`src/rtl/qtps_writeback.sv`:
```
// Writeback stage: a one-entry holding register that commits ALU results to the
// register file, updates the architectural flags and owns the loop counter.
package qtpa_pkg;
    parameter int DATA_WIDTH = 16;

    typedef enum logic [4:0] {
        OP_NOP,
        OP_ADD_IMM, OP_ADD_REG,
        OP_SUB_IMM, OP_SUB_REG,
        OP_AND_IMM, OP_AND_REG,
        OP_OR_IMM,  OP_OR_REG,
        OP_MOV_IMM, OP_MOV_REG,
        OP_SHL_IMM, OP_SHL_REG,
        OP_SHR_IMM, OP_SHR_REG,
        OP_CMP_IMM, OP_CMP_REG,
        OP_LCSET,
        OP_LOOP,
        OP_HALT
    } op_t;
endpackage

module qtps_writeback #(
    parameter int DATA_WIDTH = qtpa_pkg::DATA_WIDTH,
    parameter int REG_ADDR_W = 4
) (
    input  logic                  clk,
    input  logic                  rst,
    input  logic                  in_valid,
    output logic                  in_ready,
    input  qtpa_pkg::op_t         in_op,
    input  logic [REG_ADDR_W-1:0] in_rd,
    input  logic [DATA_WIDTH-1:0] in_result,
    input  logic                  in_zero,
    input  logic                  in_carry,
    input  logic                  in_ovf,
    input  logic                  wb_stall,
    output logic                  rf_we,
    output logic [REG_ADDR_W-1:0] rf_waddr,
    output logic [DATA_WIDTH-1:0] rf_wdata,
    output logic                  flag_z,
    output logic                  flag_c,
    output logic                  flag_v,
    input  logic                  lc_dec,
    output logic [DATA_WIDTH-1:0] lc_value,
    output logic                  lc_zero,
    output logic                  fwd_valid,
    output logic [REG_ADDR_W-1:0] fwd_rd,
    output logic [DATA_WIDTH-1:0] fwd_data
);
    import qtpa_pkg::*;

    logic                  valid_q;
    op_t                   op_q;
    logic [REG_ADDR_W-1:0] rd_q;
    logic [DATA_WIDTH-1:0] result_q;
    logic                  z_q, c_q, v_q;
    logic [DATA_WIDTH-1:0] lc_q;

    logic transfer, commit, op_writes, op_flags, writes_rf;

    always_comb begin
        op_writes = 1'b0;
        op_flags  = 1'b0;
        case (op_q)
            OP_ADD_IMM, OP_ADD_REG, OP_SUB_IMM, OP_SUB_REG,
            OP_AND_IMM, OP_AND_REG, OP_OR_IMM,  OP_OR_REG,
            OP_MOV_IMM, OP_MOV_REG, OP_SHL_IMM, OP_SHL_REG,
            OP_SHR_IMM, OP_SHR_REG: begin
                op_writes = 1'b1;
                op_flags  = 1'b1;
            end
            OP_CMP_IMM, OP_CMP_REG: op_flags = 1'b1;
            default: ;
        endcase
    end

    // Outputs are gated by rst so nothing escapes from an entry that reset discards.
    assign in_ready  = rst || !valid_q || !wb_stall;
    assign transfer  = in_valid && in_ready && !rst;
    assign commit    = valid_q && !wb_stall && !rst;
    assign writes_rf = op_writes && (rd_q != '0);

    assign rf_we     = commit && writes_rf;
    assign rf_waddr  = rd_q;
    assign rf_wdata  = result_q;
    assign fwd_valid = valid_q && writes_rf && !rst;
    assign fwd_rd    = rd_q;
    assign fwd_data  = result_q;
    assign lc_value  = lc_q;
    assign lc_zero   = (lc_q == '0);

    always_ff @(posedge clk) begin
        if (rst) begin
            valid_q <= 1'b0;
        end else if (transfer) begin
            valid_q  <= 1'b1;
            op_q     <= in_op;
            rd_q     <= in_rd;
            result_q <= in_result;
            z_q      <= in_zero;
            c_q      <= in_carry;
            v_q      <= in_ovf;
        end else if (commit) begin
            valid_q <= 1'b0;
        end
    end

    always_ff @(posedge clk) begin
        if (rst) begin
            flag_z <= 1'b0;
            flag_c <= 1'b0;
            flag_v <= 1'b0;
        end else if (commit && op_flags) begin
            flag_z <= z_q;
            flag_c <= c_q;
            flag_v <= v_q;
        end
    end

    // LCSET load beats a same-cycle decrement; decrement saturates at zero.
    always_ff @(posedge clk) begin
        if (rst)
            lc_q <= '0;
        else if (commit && op_q == OP_LCSET)
            lc_q <= result_q;
        else if (lc_dec && lc_q != '0)
            lc_q <= lc_q - DATA_WIDTH'(1);
    end
endmodule

```
`config.mk`:
```
export PLATFORM = ihp-sg13g2
export DESIGN_NAME = qtps_writeback
export DESIGN_NICKNAME = d
export VERILOG_FILES = /design/src/rtl/qtps_writeback.sv
export SDC_FILE = /design/constraint.sdc
export NUM_CORES = 1
export LEC_CHECK = 0
export BUFFER_PORTS_ARGS = -buffer_cell sg13g2_buf_2
export CAP_MARGIN = 30
export CORE_MARGIN = 25
export CORE_UTILIZATION = 40
export CTS_CLUSTER_SIZE = 7
export DETAILED_ROUTE_END_ITERATION = 8
export GPL_TIMING_DRIVEN = 0
export PLACE_DENSITY = 0.69
export SYNTH_ARGS = -nofsm -noshare
export SYNTH_HDL_FRONTEND = slang
export SYNTH_SLANG_ARGS = --single-unit
```
`constraint.sdc`:
```
create_clock -name clk -period 1.2 [get_ports clk]
set_clock_uncertainty 0.15 [all_clocks]
set_input_delay 0.12 -clock clk [delete_from_list [all_inputs] [get_ports clk]]
set_output_delay 0.12 -clock clk [all_outputs]
set_load 0.005 [all_outputs]
```
==> results of run 1 <==
## worst min-delay path, stage by stage
cell     delay [ns]
buf_2          0.12
nor2b_1        0.05
mux2_1         0.10
## metal layers
layer   wire length, µm  GRT usage [%]  vias up
Metal4              173              0        0
Metal5                0              0        -
Metal3             4890           9.89       31
Metal2             6670           17.6      979
Metal1                -              -     1237
## logic make-up after synthesis
family,after synthesis
and+or+nand+nor,67
xor gates and xnor gates,4
DFF,48
other,1
buffers and inverters,33
AOI/OAI and AO/OA,41
muxes,33
## sequential cells by signal, indices dropped and copies added (netlist names)
signal	flops
flag_c	1
fwd_rd	4
lc_value	16
v_q	1
flag_v	1
z_q	1
valid_q	1
fwd_data	16
op_q	5
c_q	1
flag_z	1
## layout by cell type, fill, tap and decap left out, types with 2 or more instances in the layout
cell type	Yosys	layout
nand3_1	2	2
nor2b_1	8	5
nand2_1	8	8
mux2_1	33	33
dfrbpq_2	0	17
nor2_1	9	7
dlygate4sd3_1	0	31
a21o_1	2	2
nor4_2	2	3
xnor2_1	3	3
nor2b_2	0	3
o21ai_1	18	18
buf_1	24	59
a21oi_1	19	10
buf_2	3	103
or3_1	3	3
dfrbpq_1	48	31
buf_8	0	8
or3_2	3	3
inv_1	5	5
or2_1	5	5
nor3_2	3	9
a221oi_1	2	2
nand2b_1	5	5
and2_1	4	4
nand3b_1	3	3
a21oi_2	0	9
buf_4	1	12
nor2_2	1	3
tiehi	1	48
## synth_stat cells (all sizes together)
master   n  area, µm²
and2     4       36.3
o21ai   18        163
nand4    1       10.9
mux2    33        599
or2      5       45.4
a221oi   2       29.0
tiehi    1       7.26
dfrbpq  48       2350
and4     1       14.5
nand2    8       58.1
nor2b    8       72.6
nor2    10       76.2
a21oi   19        172
nor3     9        103
nand3    2       18.1
xnor2    3       43.5
or3      6       81.6
nor4     3       54.4
buf     28        216
nand3b   3       38.1
a21o     2       25.4
inv      5       27.2
xor2     1       14.5
or4      2       30.8
nand2b   5       45.4
## power groups by stage
stage / Sequential [W] / Combinational [W] / Clock [W]
2_1_floorplan: 0.00277 / 0.00112 / 0
3_3_place_gp: 0.00281 / 0.00172 / 0
3_5_place_dp: 0.00282 / 0.00173 / 0
4_1_cts: 0.00279 / 0.00232 / 0.000640
5_1_grt: 0.00283 / 0.00284 / 0.000701
6_report: 0.00280 / 0.00262 / 0.000625
## worst paths after layout
| check | from | to | slack (ns) | cells past startpoint |
|---|---|---|---|---|
| setup / recovery | lc_value[13] | lc_zero | -0.08 | 4 |
| hold / removal | rst | flag_z | 0.04 | 3 |
| setup reg to reg | lc_value[6] | lc_value[7] | -0.08 | 8 |
| hold reg to reg | v_q | flag_v | 0.17 | 1 |
## layout make-up
class | count | area [µm²] | share of cell area (%)
Inverter | 5 | 27.2 | 0.395
Sequential cell | 48 | 2380 | 34.6
Clock buffer | 9 | 131 | 1.90
Timing Repair Buffer | 179 | 1890 | 27.4
Multi-Input combinational cell | 145 | 1850 | 26.9
Tie cell | 48 | 348 | 5.06
Buffer | 26 | 261 | 3.79
## metrics by stage
stage          instances  area [µm²]  worst slack (ns)  hold WS (ns)
5_1_grt              460        6890            -0.143        0.0435
2_1_floorplan        274        4690           -0.0801        0.0227
3_3_place_gp         369        5550            -0.250         0.159
6_report             460        6890           -0.0829        0.0420
4_1_cts              452        6700           -0.0639        0.0359
3_5_place_dp         375        5590            -0.569         0.159
## repair_timing
| item | 4_1_cts | 5_1_grt |
|---|---|---|
| cloned | 0 | 0 |
| hold buffers | 31 | 0 |
| setup buffers | 40 | 12 |
| hold endpoints to repair | 30 | 0 |
| gates resized for setup | 41 | 24 |
| setup endpoints to repair | 42 | 38 |
| pin swaps | 26 | 23 |
==> qor.txt, run 1 <==
Status = finished with violations
Failing checks = negative setup slack
Rel. slew slack = 92.7%
Overflow after GRT = 0
Maximum vdd ir drop = 10.5 mV
Critical-path top delay cell = dfrbpq_2
Worst hold path class = primary input to flop
Compound-gate portion of the synthesized area = 9.00%
Largest family of logic cells by synthesized area = simple AND/OR/NAND/NOR gates
Clk slew on worst S/H paths = 0.05 ns
Final Max Slew Viols = 0
Vias in the first global route = 2422
DRC = 0
Area Overhead vs Synth = 58.9%
CTS tree = done
Total GRT Usage = 6.66%
# diodes = 0
Clock Latency Late Sink = 0.23 ns
Detailed placement HPWL = 8370 µm
Num CTS Buffers = 9
I/O Pins = 96
Fmax = 780 MHz
Fin util = 65.4%
Final wirelength = 11700 µm
Synth Warn # = 1
CP arrival = 1.01 ns
H-tree depth = 3
Final min period = 1.28 ns
First-pass GRT wire length = 17300 µm
Syn avg cell area = 19.1 µm²
Pin count of the biggest net entering global routing = 9
DIE AREA = 0.0237 mm²
Root buf cell = buf_4
Required @ worst endpoint = 0.93 ns
Sequential area share after synthesis = 54.2%
Critical path class = flop to output port
Leakage = 285 nW
Starting Density = 41.2%
Switching pwr = 0.00172 W
Mapped Area = 0.00433 mm²
PnR worst setup slack = -0.0829 ns
Int Pwr = 0.00432 W
Via count of the routed design = 2247
Crit-path cells = or3_1 -> nor4_2 -> and2_1 -> buf_2
Placer Congestion = 0.543
Routed length per placed instance = 25.5 µm
CP Buf/Inv Count = 1
Pins over their fanout limit = 0
Mux share of post-synthesis cell area = 13.8%
#FFs+latches synth = 48
Final Hold Vio Count = 0
TritonRoute pass-1 iters = 4
CP peak stage delay = 0.20 ns
Sequential share of power = 46.3%
Combinational power share = 43.3%
Crit start category = flop
Vias per cell = 4.88
XOR/XNOR Fraction of Synth Area = 1.34%
Final ANT Viol Nets = 0
Synth Instances = 227
RSZ-0062 raised after global routing = true
Period utilisation layout = 107%
Maxcap violations = 0
I/O Buffers = 95
Final layout net count = 495
Core area = 0.0105 mm²
Final setup viols = 15
Fill cells = 509
Num Clock Sinks = 48
Die height = 154 µm
Fraction of layout cells with a size suffix above 1 = 37.4%
Pwr/cell area = 877 mW/mm²
Die W = 154 µm
Tapcells = 0
Switching share of power = 28.4%
Critical path's top delay family = simple AND/OR/NAND/NOR gates
Clk buf depth = 2
CP Max Fanout = 4
Measured slew at the worst slew-check pin = 0.183 ns
Total power draw = 0.00604 W
DR iter-0 viols = 116
Clock Power Share = 10.3%
Number of cell rows = 27
CP Capture Type = output port
Simple-gate share of the synthesized area = 15.8%
Initial antenna violation count = 0
Synth cell types = 32
Setup TNS = -0.620 ns
Note: power is estimated with default switching activity, not from simulation.
==> run 2, diff against run 1 <==
--- a/config.mk
+++ b/config.mk
@@ -7,7 +7,7 @@
 export LEC_CHECK = 0
 export BUFFER_PORTS_ARGS = -buffer_cell sg13g2_buf_2
 export CAP_MARGIN = 30
-export CORE_MARGIN = 25
+export CORE_MARGIN = 20
 export CORE_UTILIZATION = 40
 export CTS_CLUSTER_SIZE = 7
 export DETAILED_ROUTE_END_ITERATION = 8
==> run 2 against run 1 <==
  * The flow still finishes with violations (negative setup slack)
  * Fmax increased by 1.4%
  * Non-clock buffer count decreased by 6
  * Clock power decreased by 2%
  * Global-route usage increased by 0.58 points
  * Largest power group unchanged
  * Die area decreased by 13%
  * Sequential share of layout area increased by 0.30 points
  * Via count increased by 0.89%
  * Register-to-register slack improved by 0.02 ns
  * First-iteration DRC count decreased by 1.7%
==> qor.txt, run 2 (synthesis results as in run 1) <==
Status = finished with violations
Failing checks = negative setup slack
Pin count of the biggest net entering global routing = 9
Via count of the routed design = 2267
Final wirelength = 11000 µm
Detailed placement HPWL = 7730 µm
Number of cell rows = 26
Pins over their fanout limit = 0
Worst hold path class = primary input to flop
CP dominant cell by count = nor2b_2
First-pass GRT wire length = 16600 µm
Routed length per placed instance = 24.3 µm
Post-Layout Cell Count = 454
Total GRT Usage = 7.23%
Crit-path cells = nor2b_2 -> nand3b_1 -> nor3_2 -> nor2b_2 -> buf_2
Final Hold Vio Count = 0
Pwr/cell area = 834 mW/mm²
Fin util = 67.0%
DR iter-0 viols = 114
Num Clock Sinks = 48
CP Capture Type = output port
Final Max Slew Viols = 0
Pre-CTS setup slack = -0.517 ns
WL Metal2 = 6580 µm
Required @ worst endpoint = 0.93 ns
Die height = 144 µm
R2R depth = 7
FF-to-FF setup slack = -0.07 ns
Critical path class = flop to output port
DIE AREA = 0.0208 mm²
Final setup viols = 20
Root buf cell = buf_4
Post-route cell area = 0.00683 mm²
H-tree depth = 3
Area Overhead vs Synth = 57.5%
CP peak stage delay = 0.20 ns
Fmax = 791 MHz
Final layout net count = 489
Maximum vdd ir drop = 18.1 mV
Vias per cell = 4.99
# diodes = 0
Critical path's top delay family = simple AND/OR/NAND/NOR gates
CTS tree = done
Cell depth of the worst hold path = 4
Leakage = 264 nW
Vias in the first global route = 2308
Clk slew on worst S/H paths = 0.05 ns
CP Buf/Inv Count = 1
I/O Pins = 96
Rel. slew slack = 91.9%
Routed wl Metal4 = 198 µm
Starting Density = 42.5%
Commonest cells after routing, fill and taps aside = buf_2, buf_1, tiehi
Final ANT Viol Nets = 0
Measured slew at the worst slew-check pin = 0.204 ns
Die W = 144 µm
Clk buf depth = 2
Fraction of layout cells with a size suffix above 1 = 35.9%
Initial antenna violation count = 0
DRC = 0
Period utilisation layout = 105%
Post-Place Cells = 375
I/O Buffers = 95
Clock Latency Late Sink = 0.24 ns
Num CTS Buffers = 9
Core area = 0.0102 mm²
Crit start category = flop
CP Max Fanout = 3
Placer Congestion = 0.538
Commonest non-fill, non-tap cell in the layout = buf_2
PnR worst setup slack = -0.0650 ns
RSZ-0062 raised after global routing = true
Final min period = 1.27 ns
Fill cells = 495
TritonRoute pass-1 iters = 4
Overflow after GRT = 0
Placed instance area = 0.00559 mm²
Setup TNS = -0.663 ns
CP arrival = 1.00 ns
Maxcap violations = 0
Tapcells = 0
WP depth = 5
Critical-path top delay cell = dfrbpq_2
WL Metal3 = 4260 µm
run 2: per-layer routing:
layer | track usage, % | share of wire (%)
Metal2 | 20.5 | 60
Metal3 | 9.65 | 39
Metal4 | 0.132 | 1.8
Metal5 | 0 | 0
run 2: power by group:
group	switching, W	internal, W	total (W)
Clock	0.000336	0.000276	0.000612
Combinational	0.00103	0.00126	0.00228
Sequential	0.000186	0.00261	0.00279
Total	0.00155	0.00414	0.00569
run 2: final timing paths:
check | start | endpoint
worst max-delay path | valid_q | rf_we
worst min-delay path | rst | lc_value[13]
worst max register to register | lc_value[1] | lc_value[9]
worst min register to register | c_q | c_q
run 2: final cells by class:
cell class / instances / area (µm²) / share of cell area (%)
buffer: 26 / 241 / 3.54
clock buffer: 9 / 131 / 1.91
timing repair buffer: 173 / 1890 / 27.6
sequential: 48 / 2380 / 34.9
multi-input combinational: 145 / 1810 / 26.6
tie: 48 / 348 / 5.10
inverter: 5 / 27.2 / 0.399
run 2: worst min-delay path, stage by stage:
cell,delay [ns]
buf_2,0.11
nor2_1,0.08
o21ai_1,0.04
o21ai_1,0.04
run 2: repair_timing:
item                                    in CTS  in global routing
hold buffers                                31                  0
pin swaps                                   22                 20
resized for setup                           35                 22
setup buffers                               31                 13
endpoints found under the setup margin      42                 39
endpoints found under the hold margin       30                  0
run 2: through the flow:
stage | power (W) | hold slack, ns
CTS | 0.00548 | 0.0246
floorplan | 0.00389 | 0.0227
finish | 0.00569 | 0.0299
global route | 0.00596 | 0.0299
detailed placement | 0.00453 | 0.161
global placement | 0.00450 | 0.159
==> run 3, diff against run 2 <==
--- a/config.mk
+++ b/config.mk
@@ -16,3 +16,4 @@
 export SYNTH_ARGS = -nofsm -noshare
 export SYNTH_HDL_FRONTEND = slang
 export SYNTH_SLANG_ARGS = --single-unit
+export TNS_END_PERCENT = 5
==> run 3 against run 2 <==
  * The run still ends with negative setup slack unresolved
  * Via count shrank 5.6%
  * Critical path depth up 1
  * Worst hold slack gained 0.013 ns
  * Core utilization fell by 2.3 points
  * Routed wire length is 5.8% lower
  * Sequential cell count is the same
  * Setup slack worse by 0.0090 ns
  * Count of clock-buffer cells in the layout unchanged
  * Fmax is 0.71% lower
==> qor.txt, run 3 (synthesis results as in run 1) <==
Commonest non-fill, non-tap cell in the layout = buf_2
DIE AREA = 0.0208 mm²
Total GRT Usage = 6.78%
Fmax = 785 MHz
Combinational power share = 38.6%
Clk buf depth = 2
Worst hold path class = primary input to flop
Num Clock Sinks = 48
Starting Density = 42.5%
DRC = 0
Vias per cell = 4.87
Commonest cells after routing, fill and taps aside = buf_2, tiehi, buf_1
Routed length per placed instance = 23.6 µm
Initial antenna violation count = 0
Status = finished with violations
Period utilisation layout = 106%
CTS tree = done
Multi-input logic area = 0.00181 mm²
Pwr/cell area = 840 mW/mm²
Final Hold Vio Count = 0
Vias in the first global route = 2313
Maxcap violations = 0
H-tree depth = 3
CP Capture Type = flop
Switching pwr = 0.00150 W
TritonRoute pass-1 iters = 4
Final Max Slew Viols = 0
Critical path class = flop to flop
Clock Power Share = 11.1%
# diodes = 0
Switching share of power = 27.1%
Clk slew on worst S/H paths = 0.05 ns
PnR worst setup slack = -0.0741 ns
Fill cells = 519
CP arrival = 1.23 ns
Root buf cell = buf_4
Detailed placement HPWL = 7610 µm
Crit start category = flop
Placer Congestion = 0.535
Measured slew at the worst slew-check pin = 0.254 ns
FF/Latch Area = 0.00238 mm²
Pins over their fanout limit = 0
RSZ-0062 raised after global routing = true
Final wirelength = 10400 µm
Overflow after GRT = 0
Int Pwr = 0.00404 W
Final setup viols = 17
DR iter-0 viols = 112
Final min period = 1.27 ns
Rel. slew slack = 89.9%
Final layout net count = 475
Pin count of the biggest net entering global routing = 9
Fraction of layout cells with a size suffix above 1 = 35.7%
I/O Pins = 96
Placed instance area = 0.00558 mm²
Tapcells = 0
Required @ worst endpoint = 1.16 ns
Sequential share of power = 50.3%
Via count of the routed design = 2141
First-pass GRT wire length = 15500 µm
Failing checks = negative setup slack
Core area = 0.0102 mm²
Number of cell rows = 26
Maximum vdd ir drop = 6.00 mV
I/O Buffers = 95
Leakage = 271 nW
Final ANT Viol Nets = 0
Post-route cell area = 0.00660 mm²
Clock Latency Late Sink = 0.23 ns
Num CTS Buffers = 9
Die W = 144 µm
Die height = 144 µm
Total power draw = 0.00554 W
Area Overhead vs Synth = 52.2%
CP Max Fanout = 5
Pre-CTS setup slack = -0.516 ns
==> run 3: changes by cell type in the layout (fill, tap and decap cells not counted), sizes merged <==
| cell | change |
|---|---|
| buf | -14 |
==> run 3: cell type report <==
cell class                 count  share of cell area (%)
inverter                       5                   0.413
buffer                        26                    3.08
sequential                    48                    36.1
tie                           48                    5.28
timing repair buffer         159                    25.7
multi-input combinational    145                    27.5
clock buffer                   9                    1.98
==> run 3: path summary, 6_finish.rpt <==
| path | slack (ns) | startpoint | cells past startpoint | to |
|---|---|---|---|---|
| min reg2reg | 0.17 | v_q | 1 | v_q |
| max reg2reg | -0.07 | lc_value[1] | 6 | lc_value[9] |
| max | -0.07 | lc_value[1] | 6 | lc_value[9] |
| min | 0.04 | rst | 3 | flag_z |
==> run 3: worst max-delay path: stages (launching register included) <==
cell and delay [ns]:
dfrbpq_2 0.20, nor4_2 0.19, nand3b_1 0.18, buf_4 0.13
nor3_2 0.10, xnor2_1 0.11, a21oi_1 0.08
==> run 3: what timing repair did <==
action                                  in CTS  in global routing
hold endpoints to repair                    30                  0
endpoints found under the setup margin      42                 30
setup buffers                               20                  7
pin swaps                                   12                  9
hold buffers                                31                  0
resized for setup                           38                  9
==> run 3: through the flow <==
step / hold WS (ns) / utilization, % / TNS, ns / cells
finish: 0.0434 / 64.7 / -0.659 / 440
floorplan: 0.0227 / - / -0.172 / 274
global route: 0.0451 / 64.7 / -1.82 / 440
detailed placement: 0.162 / 54.8 / -12.52 / 375
CTS: 0.0293 / 63.7 / -0.489 / 433
global placement: 0.159 / 54.3 / -4.80 / 369
==> run 3: power by group through the flow <==
stage / Sequential, W / Clock, W / Combinational [W]
after global placement: 0.00281 / 0 / 0.00167
after floorplan: 0.00277 / 0 / 0.00109
after global routing: 0.00282 / 0.000680 / 0.00230
after detailed placement: 0.00282 / 0 / 0.00168
after CTS: 0.00278 / 0.000635 / 0.00199
final: 0.00279 / 0.000613 / 0.00214
==> run 3: layer usage <==
layer,GRT usage (%),up-vias,wire length [µm]
Metal1,-,1196,-
Metal2,18.2,928,6110
Metal3,9.95,17,4220
Metal4,0,0,67
Metal5,0,-,0
